### src/rtl/busarbiter_rr_pkg.sv
// Shared types and constants for the round-robin bus arbiter.
// Arbiter state encoding, core switch-safe state and default core count.
package busarbiter_rr_pkg;

  localparam int NCORES_DEF = 2;

  localparam logic [2:0] S_ID = 3'd2;

  typedef enum logic [1:0] {
    ARB_RUN    = 2'd0,
    ARB_DRAIN  = 2'd1,
    ARB_SWITCH = 2'd2,
    ARB_SETTLE = 2'd3
  } arb_state_e;

endpackage

### src/rtl/busarbiter_rr_next_sel.sv
// Round-robin successor picker: first active core after the current one.
// The current owner is never picked; found=0 when no other core is active.
module rr_next_sel #(
  parameter  int NCORES = 2,
  localparam int GW     = $clog2(NCORES)
) (
  input  logic [GW-1:0]     i_cur,
  input  logic [NCORES-1:0] i_active,
  output logic [GW-1:0]     o_next,
  output logic              o_found
);

  always_comb begin
    logic [GW-1:0] w_idx;
    o_next  = i_cur;
    o_found = 1'b0;
    w_idx   = '0;
    for (int i = 1; i < NCORES; i++) begin
      w_idx = i_cur + GW'(i);
      if (!o_found && i_active[w_idx]) begin
        o_next  = w_idx;
        o_found = 1'b1;
      end
    end
  end

endmodule

### src/rtl/busarbiter_rr.sv
// Round-robin arbiter sharing one memory/peripheral bus among NCORES cores.
// Ownership changes only at a core switch-safe point via DRAIN/SWITCH/SETTLE.
import busarbiter_rr_pkg::*;

module busarbiter_rr #(
  parameter  int NCORES = NCORES_DEF,
  parameter  int REQ_W  = 104,
  parameter  int RSP_W  = 162,
  parameter  int QW     = 8,
  localparam int GW     = $clog2(NCORES)
) (
  input  logic                    CLK,
  input  logic                    RST_X,
  input  logic                    i_init_done,
  input  logic [QW-1:0]           i_quantum,
  input  logic [NCORES-1:0]       i_core_idle,
  input  logic [NCORES-1:0]       i_core_active,
  input  logic                    i_bus_busy,
  input  logic [NCORES*REQ_W-1:0] i_req_flat,
  output logic [REQ_W-1:0]        o_req,
  input  logic [RSP_W-1:0]        i_rsp,
  output logic [NCORES*RSP_W-1:0] o_rsp_flat,
  output logic [NCORES-1:0]       o_busy,
  output logic [GW-1:0]           o_grant,
  output logic [NCORES-1:0]       o_grant_oh,
  output logic                    o_switch
);

  arb_state_e    r_state;
  logic [GW-1:0] r_grant;
  logic [GW-1:0] r_next;
  logic [QW-1:0] r_cnt;
  logic [QW-1:0] r_qlat;
  logic          r_switch;

  logic [GW-1:0]     w_next;
  logic              w_found;
  logic              w_expired;
  logic              w_go;
  logic [REQ_W-1:0]  w_req_m [NCORES];

  rr_next_sel #(
    .NCORES (NCORES)
  ) u_next (
    .i_cur    (r_grant),
    .i_active (i_core_active),
    .o_next   (w_next),
    .o_found  (w_found)
  );

  // A parked owner forfeits the rest of its quantum.
  assign w_expired = (r_cnt >= r_qlat) || !i_core_active[r_grant];
  assign w_go      = w_expired && i_core_idle[r_grant]
                   && !i_bus_busy && w_found;

  always_ff @(posedge CLK or negedge RST_X) begin
    if (!RST_X) begin
      r_state  <= ARB_RUN;
      r_grant  <= '0;
      r_next   <= '0;
      r_cnt    <= '0;
      r_qlat   <= '0;
      r_switch <= 1'b0;
    end else if (i_init_done) begin
      unique case (r_state)
        ARB_RUN: begin
          if (w_go)
            r_state <= ARB_DRAIN;
          else if (r_cnt < r_qlat)
            r_cnt <= r_cnt + QW'(1);
        end
        ARB_DRAIN: begin
          r_next  <= w_next;
          r_state <= ARB_SWITCH;
        end
        ARB_SWITCH: begin
          r_grant  <= r_next;
          r_switch <= 1'b1;
          r_state  <= ARB_SETTLE;
        end
        ARB_SETTLE: begin
          r_switch <= 1'b0;
          r_cnt    <= '0;
          r_qlat   <= i_quantum;
          r_state  <= ARB_RUN;
        end
        default: r_state <= ARB_RUN;
      endcase
    end
  end

  assign o_grant  = r_grant;
  assign o_switch = r_switch;

  for (genvar k = 0; k < NCORES; k++) begin : g_core
    assign o_grant_oh[k] = (r_grant == GW'(k));
    assign o_busy[k] = (o_grant_oh[k] && r_state == ARB_RUN)
                     ? i_bus_busy : 1'b1;
    assign o_rsp_flat[k*RSP_W +: RSP_W] = o_grant_oh[k] ? i_rsp : '0;
    assign w_req_m[k] = o_grant_oh[k]
                      ? i_req_flat[k*REQ_W +: REQ_W] : '0;
  end

  always_comb begin
    o_req = '0;
    for (int k = 0; k < NCORES; k++)
      o_req = o_req | w_req_m[k];
  end

endmodule

### config.mk
export PLATFORM = asap7
export DESIGN_NAME = busarbiter_rr
export DESIGN_NICKNAME = d
export VERILOG_FILES = /design/src/rtl/busarbiter_rr_pkg.sv /design/src/rtl/busarbiter_rr_next_sel.sv /design/src/rtl/busarbiter_rr.sv
export SDC_FILE = /design/constraint.sdc
export NUM_CORES = 1
export LEC_CHECK = 0
export BUFFER_PORTS_ARGS = -buffer_cell BUFx2_ASAP7_75t_R
export CAP_MARGIN = 10
export CORE_AREA = 1.5 1.5 26.3 26.5
export CORNER = WC
export DETAILED_ROUTE_END_ITERATION = 7
export DIE_AREA = 0 0 27.8 28
export SYNTH_ARGS = -nofsm -noshare
export SYNTH_HDL_FRONTEND = slang
export SYNTH_SLANG_ARGS = --single-unit
### constraint.sdc
# times in ps, capacitances in fF
create_clock -name CLK -period 1015 [get_ports CLK]
set_input_delay 203 -clock CLK [delete_from_list [all_inputs] [get_ports CLK]]
set_output_delay 203 -clock CLK [all_outputs]
set_load 2 [all_outputs]
==> results of run 1 <==
-- report_power, final --
group | switching, mW | internal (mW) | leakage (nW)
clock | 0.00635 | 0.0111 | 14.1
sequential | 0.0101 | 0.0326 | 55.2
combinational | 0.217 | 0.226 | 1820
-- through the flow --
stage	instance area [sq um]	setup WS, ps	instances
final	132.5	238.1	1695
after global routing	132.5	228.7	1695
after CTS	132.5	259.7	1695
after detailed placement	131.8	332.1	1691
after global placement	131.8	330.2	1691
after floorplan	70.23	472.5	740
-- layout make-up --
cell class	instances	area share [%]
repair buffers	829	45.77
well taps	184	4.050
clock buffers	4	0.5502
inverters	16	0.5943
flip-flops and latches	21	6.009
tie cells	21	0.6933
multi-input cells	620	42.34
-- routing by layer --
layer	track usage (%)	part of all wire (%)	vias up
M1	-	-	3842
M2	16.61	33	4762
M3	11.92	31	1146
M4	8.090	21	455
M5	7.050	14	6
M6	0	0	4
M7	0.2133	0.25	-
-- state kept, by name, indices dropped and copies added (netlist names) --
name and count:
r_state 2, r_qlat 8, o_grant 1, o_switch 1, r_cnt 8, r_next 1
-- logic make-up after synthesis --
| logic type | count (synthesis) |
|---|---|
| other | 1 |
| DFF | 21 |
| buffers and inverters | 78 |
| AOI/OAI and AO/OA | 145 |
| and+or+nand+nor | 472 |
| xor gates and xnor gates | 3 |
-- worst max-delay path, stage by stage, from the launching register on --
cell,delay (ps)
DFFASRHQNx1,110
BUFx5,89
BUFx5,117
AND2x2,66
AO21x1,33
BUFx2,34
-- synthesized netlist by cell type, types with 2 or more instances --
cell         instances
OA211x2              5
DFFASRHQNx1         21
AND2x2             434
OR3x1                6
OR2x2                4
AND3x1               7
AOI21x1              5
INVx1               14
AND5x1               3
AO22x1               4
AO221x1              6
AO21x1             115
NAND2x1              3
XNOR2x2              3
OA21x2               3
BUFx2               62
NOR2x1              13
AO221x2              2
-- worst max-delay path by stage --
stage               depth (start not counted)         end
floorplan                                   5  o_req[100]
global placement                            5   o_req[98]
detailed placement                          5   o_req[98]
CTS                                         5   o_req[98]
global route                                5    o_req[9]
finish                                      5    o_req[9]
-- cells in the final DEF, fill, tap and decap left out, drive strengths merged, types with 3 or more instances in the layout --
cell	count
BUF	833
AND2	434
AO21	115
DFFASRHQN	21
TIEHI	21
INV	16
NOR2	13
AND3	8
AO221	8
OR3	6
OA211	5
AOI21	5
AO22	4
OR2	4
NAND2	3
XNOR2	3
AND5	3
OA21	3
==> load_flow_metrics.sql, run 1 <==
INSERT INTO impl_metrics (metric_group, metric, value, unit) VALUES
('outcome', 'status', 'finished, final reports clean', ''),
('floorplan', 'die-height', '28', 'um'),
('placed_design', 'buffer_ports.inserted', '819', ''),
('clocking', 'clk_pin_slew_worst_paths', '24', 'ps'),
('layout', 'seq_area', '7.961', 'sq um'),
('layout', 'n_antenna_cell', '0', ''),
('global_route', 'first_global_vias', '9775', ''),
('placed_design', 'dp.final_hpwl', '5486', 'um'),
('logic_synthesis', 'synth_comb_area_leader', 'simple AND/OR/NAND/NOR gates', ''),
('logic_synthesis', 'netlist-cell-type-count', '28', ''),
('setup_path', 'worst_reg2reg_setup_slack', '505', 'ps'),
('route', 'ant_nets', '0', ''),
('global_route', 'grt_max_degree', '93', ''),
('route', 'route.detailed.drc', '0', ''),
('logic_synthesis', 'synth_seq_area_share', '11.48', '%'),
('clocking', 'clock_latency_at_the_later_pin_of_the_worst_skew_pair', '64', 'ps'),
('clocking', 'clock_tree.htree_level_count', '1', ''),
('sta', 'final_min_period_over_clock_period', '76.54', '%'),
('setup_path', 'timing.critical_path.from', 'o_grant$_DFFE_PN0P_', ''),
('sta', 'hold_viol', '0', ''),
('sta', 'maxSlewHeadroom', '23.80', '%'),
('power_and_ir_drop', 'worst_ir_drop_vdd', '0.001141', 'V'),
('sta', 'hold-worst-slack', '84.68', 'ps'),
('setup_path', 'crit_reg_reg_endpoint', 'r_cnt[6]$_DFFE_PN0P_', ''),
('logic_synthesis', 'synthSimpleGateAreaFrac', '59.85', '%'),
('setup_path', 'reg2regPathDepth', '8', ''),
('clocking', 'ctsHoldBuffers', '0', ''),
('floorplan', 'fp.coreArea', '615.7', 'sq um'),
('logic_synthesis', 'ys.warnings.count', '1', ''),
('global_route', 'grt_usage', '8.591', '%'),
('logic_synthesis', 'netlist_top_cells_area', 'AND2x2 55%, AO21x1 15%, DFFASRHQNx1 11%', ''),
('sta', 'fmax', '1.287', 'GHz'),
('hold_path', 'worst_hold_path_type', 'register to register', ''),
('logic_synthesis', 'synthAdderAreaFrac', '0', '%'),
('layout', 'fin_util', '21.52', '%'),
('layout', 'drive_above_1_share', '85.37', '%'),
('clocking', 'clock_tree_from_tritoncts', 'built', ''),
('setup_path', 'arrival', '574', 'ps'),
('layout', 'multi_input_gate_area', '56.09', 'sq um'),
('hold_path', 'hold_path_depth', '1', ''),
('clocking', 'cts_inserted_buffers', '3', ''),
('sta', 'final.setup_skew', '2.730', 'ps'),
('setup_path', 'timing_worst_setup_path_type', 'register to output port', ''),
('route', 'm2_length', '1971', 'um'),
('setup_path', 'crit_path_max_fanout', '92', ''),
('sta', 'timing.final.crit_period', '776.9', 'ps'),
('logic_synthesis', 'synth-xor-area-share', '0.6937', '%'),
('route', 'drt_wl_total', '5994', 'um'),
('clocking', 'cts_resized', '0', ''),
('logic_synthesis', 'synth-async-reset-ratio', '100.0', '%'),
('global_route', 'grt-ovfl-total', '0', ''),
('global_route', 'grt_pass1_wl', '7709', 'um'),
('sta', 'setup_viol', '0', ''),
('setup_path', 'critPathCaptureType', 'output port', ''),
('sta', 'finalSetupTns', '0', 'ps'),
('clocking', 'total_setup_buffers_inserted_after_cts', '0', ''),
('logic_synthesis', 'synth_top_area_share', '54.74', '%'),
('layout', 'nets', '1898', ''),
('logic_synthesis', 'gate_count_post_synth', '720', ''),
('logic_synthesis', 'yosys_most_used_dff', 'DFFASRHQNx1', ''),
('sta', 'maxSlewViolCount', '0', ''),
('layout', 'area_delta_synth_final', '91.02', '%'),
('route', 'firstDrtPassIters', '4', ''),
('floorplan', 'start_util', '11.27', '%'),
('setup_path', 'critical_path_required', '812', 'ps'),
('sta', 'worst_pin_slew', '243.9', 'ps'),
('floorplan', 'fp.dieArea', '778.4', 'sq um'),
('placed_design', 'gp_routability_congestion', '0.6770', ''),
('logic_synthesis', 'synth-compound-area-share', '20.33', '%'),
('floorplan', 'die-width', '27.80', 'um'),
('clocking', 'clock_tree.buffer_depth', '2', '');
Note: power is estimated with default switching activity, not from simulation.
==> inputs of run 2 (changes only) <==
- CORE_AREA: 1.5 1.5 26.3 26.5 -> 1.5 1.5 26.8 27
- DIE_AREA: 0 0 27.8 28 -> 0 0 28.3 28.5
- clock period: 1015 -> 650 ps (I/O delays scaled with it)
==> load_flow_metrics.sql, run 2 (synthesis results as in run 1) <==
INSERT INTO impl_metrics (metric_group, metric, value, unit) VALUES
('layout', 'final_common_cell', 'BUFx2', ''),
('setup_path', 'crit_reg_reg_endpoint', 'r_cnt[6]$_DFFE_PN0P_', ''),
('sta', 'timing.final.crit_period', '636.5', 'ps'),
('global_route', 'grt-ovfl-total', '0', ''),
('sta', 'finalSetupTns', '0', 'ps'),
('placed_design', 'gp_routability_congestion', '0.6502', ''),
('sta', 'maxSlewHeadroom', '22.78', '%'),
('setup_path', 'critPathCaptureType', 'output port', ''),
('setup_path', 'critical_path.cell_chain', 'BUFx2 > BUFx6f > AND2x2 > AO21x1 > BUFx2', ''),
('floorplan', 'die-width', '28.30', 'um'),
('route', 'drt_wl_total', '5982', 'um'),
('sta', 'setup_viol', '0', ''),
('setup_path', 'worst_reg2reg_setup_slack', '166', 'ps'),
('global_route', 'grt_pass1_wl', '7743', 'um'),
('route', 'route.detailed.drc', '0', ''),
('placed_design', 'buffer_ports.inserted', '819', ''),
('floorplan', 'std_cell_rows', '94', ''),
('hold_path', 'worst_hold_path_type', 'register to register', ''),
('hold_path', 'worst_hold_startpoint', 'r_next$_DFFE_PN0P_', ''),
('layout', 'final_cells', '1751', ''),
('route', 'ant_nets', '0', ''),
('floorplan', 'die-height', '28.50', 'um'),
('layout', 'fin_util', '20.97', '%'),
('setup_path', 'worstSetupStartpointType', 'register', ''),
('setup_path', 'arrival', '506', 'ps'),
('power_and_ir_drop', 'leakage', '1903', 'nW'),
('sta', 'hold_viol', '0', ''),
('global_route', 'grt_usage', '8.269', '%'),
('sta', 'final.setup_skew', '2.884', 'ps'),
('setup_path', 'timing.critical_path.from', 'o_grant$_DFFE_PN0P_', ''),
('sta', 'maxSlewViolCount', '0', ''),
('layout', 'final_cell_mix', '826 x BUFx2, 434 x AND2x2, 115 x AO21x1', ''),
('setup_path', 'crit_path_max_fanout', '85', ''),
('layout', 'drive_above_1_share', '85.41', '%'),
('clocking', 'total_setup_buffers_inserted_after_cts', '0', ''),
('setup_path', 'cp_common_cell', 'BUFx2', ''),
('clocking', 'clock_sink_count', '21', ''),
('power_and_ir_drop', 'worst_ir_drop_vdd', '0.001346', 'V'),
('route', 'firstDrtPassIters', '4', ''),
('sta', 'worst_pin_slew', '247.1', 'ps'),
('sta', 'grt_setup_unrepaired', 'false', ''),
('setup_path', 'critPathMaxStageDelay', '122', 'ps'),
('clocking', 'clk_pin_slew_worst_paths', '24', 'ps'),
('layout', 'biggestRegsByFlops', 'r_cnt (8), r_qlat (8), r_state (2)', ''),
('clocking', 'ctsHoldBuffers', '0', ''),
('global_route', 'grt_max_degree', '86', ''),
('route', 'dr_total_vias', '10210', ''),
('route', 'routed_wire_length_per_instance', '3.416', 'um'),
('job', 'drv_cap', '0', ''),
('setup_path', 'critical_path_required', '520', 'ps'),
('clocking', 'clock_latency_at_the_later_pin_of_the_worst_skew_pair', '64', 'ps'),
('floorplan', 'io-pin-count', '820', ''),
('sta', 'fmax', '1.571', 'GHz'),
('floorplan', 'start_util', '10.81', '%'),
('setup_path', 'reg2regPathDepth', '7', ''),
('outcome', 'status', 'finished, final reports clean', ''),
('setup_path', 'critical_path.endpoint', 'o_req[87]', ''),
('clocking', 'clock_tree.htree_level_count', '1', ''),
('route', 'detailedRoute.firstIterationViolations', '179', ''),
('floorplan', 'fp.dieArea', '806.6', 'sq um'),
('route', 'via_per_inst', '5.829', ''),
('clocking', 'clock_tree.buffer_depth', '2', ''),
('sta', 'final_min_period_over_clock_period', '97.92', '%'),
('setup_path', 'crit_slowest_cell', 'DFFASRHQNx1', ''),
('power_and_ir_drop', 'cellPowerDensity', '5909', 'nW/um^2'),
('layout', 'area_delta_synth_final', '93.95', '%'),
('layout', 'nets', '1902', ''),
('clocking', 'clock_tree_from_tritoncts', 'built', ''),
('placed_design', 'post-place-cells', '1747', ''),
('floorplan', 'fp.coreArea', '641.4', 'sq um'),
('clocking', 'cts_inserted_buffers', '3', ''),
('clocking', 'clock-root-buffer', 'BUFx8', ''),
('layout', 'n_antenna_cell', '0', ''),
('global_route', 'first_global_vias', '9597', ''),
('placed_design', 'dp.final_hpwl', '5478', 'um'),
('setup_path', 'critical_path.reg2reg.startpoint', 'o_grant$_DFFE_PN0P_', ''),
('setup_path', 'timing_worst_setup_path_type', 'register to output port', ''),
('clocking', 'cts_resized', '0', '');
==> run 2: changes by cell type in the layout (fill, tap and decap cells not counted) <==
cell,delta
BUFx2,+3
BUFx3,-2
BUFx5,-1
BUFx6f,+4
==> run 2: area by class of cell <==
type / instances / area (sq um)
inverter: 16 / 0.7873
clock buffer: 4 / 0.7290
multi-input combinational: 620 / 56.09
fill: 2908 / 506.9
tap: 236 / 6.882
tie: 21 / 0.9185
timing repair buffer: 833 / 61.15
sequential: 21 / 7.961
==> run 2: where the power goes <==
part | switching (mW) | leakage [nW] | internal, mW
clock | 0.0100 | 14.1 | 0.0173
combinational | 0.343 | 1830 | 0.356
sequential | 0.0162 | 55.2 | 0.0510
==> run 2: worst min-delay path by stage <==
| stage | end | cells past startpoint |
|---|---|---|
| finish | r_next$_DFFE_PN0P_ | 1 |
| CTS | r_next$_DFFE_PN0P_ | 1 |
| floorplan | r_next$_DFFE_PN0P_ | 1 |
| detailed placement | r_next$_DFFE_PN0P_ | 1 |
| global placement | r_next$_DFFE_PN0P_ | 1 |
| global route | r_qlat[4]$_DFFE_PN0P_ | 1 |
==> run 2: per-layer routing <==
layer	track usage [%]	wire [um]	vias up
M6	0.1448	11	2
M2	16.24	1986	4827
M5	6.579	820	8
M3	11.93	1974	1075
M7	0	0	-
M4	7.167	1189	444
M1	-	-	3850
==> run 2: stage by stage <==
step           worst slack (ps)  hold WS (ps)  cell area [sq um]  power [mW]
2_1_floorplan             180.5         80.19              70.23      0.5112
3_3_place_gp              106.5         85.24              133.8      0.7792
3_5_place_dp              105.5         85.45              133.8      0.7777
4_1_cts                   31.24         85.78              134.5      0.8072
5_1_grt                   1.401         90.22              134.5      0.8357
6_report                  13.52         84.45              134.5      0.7949
==> run 2: worst max-delay path, delay by kind of cell (launching register included) <==
kind	cells	cell delay, ps
AO/OA/AOI/OAI	1	34
buffers and inverters	3	166
flip-flops	1	122
AND/OR/NAND/NOR	1	69
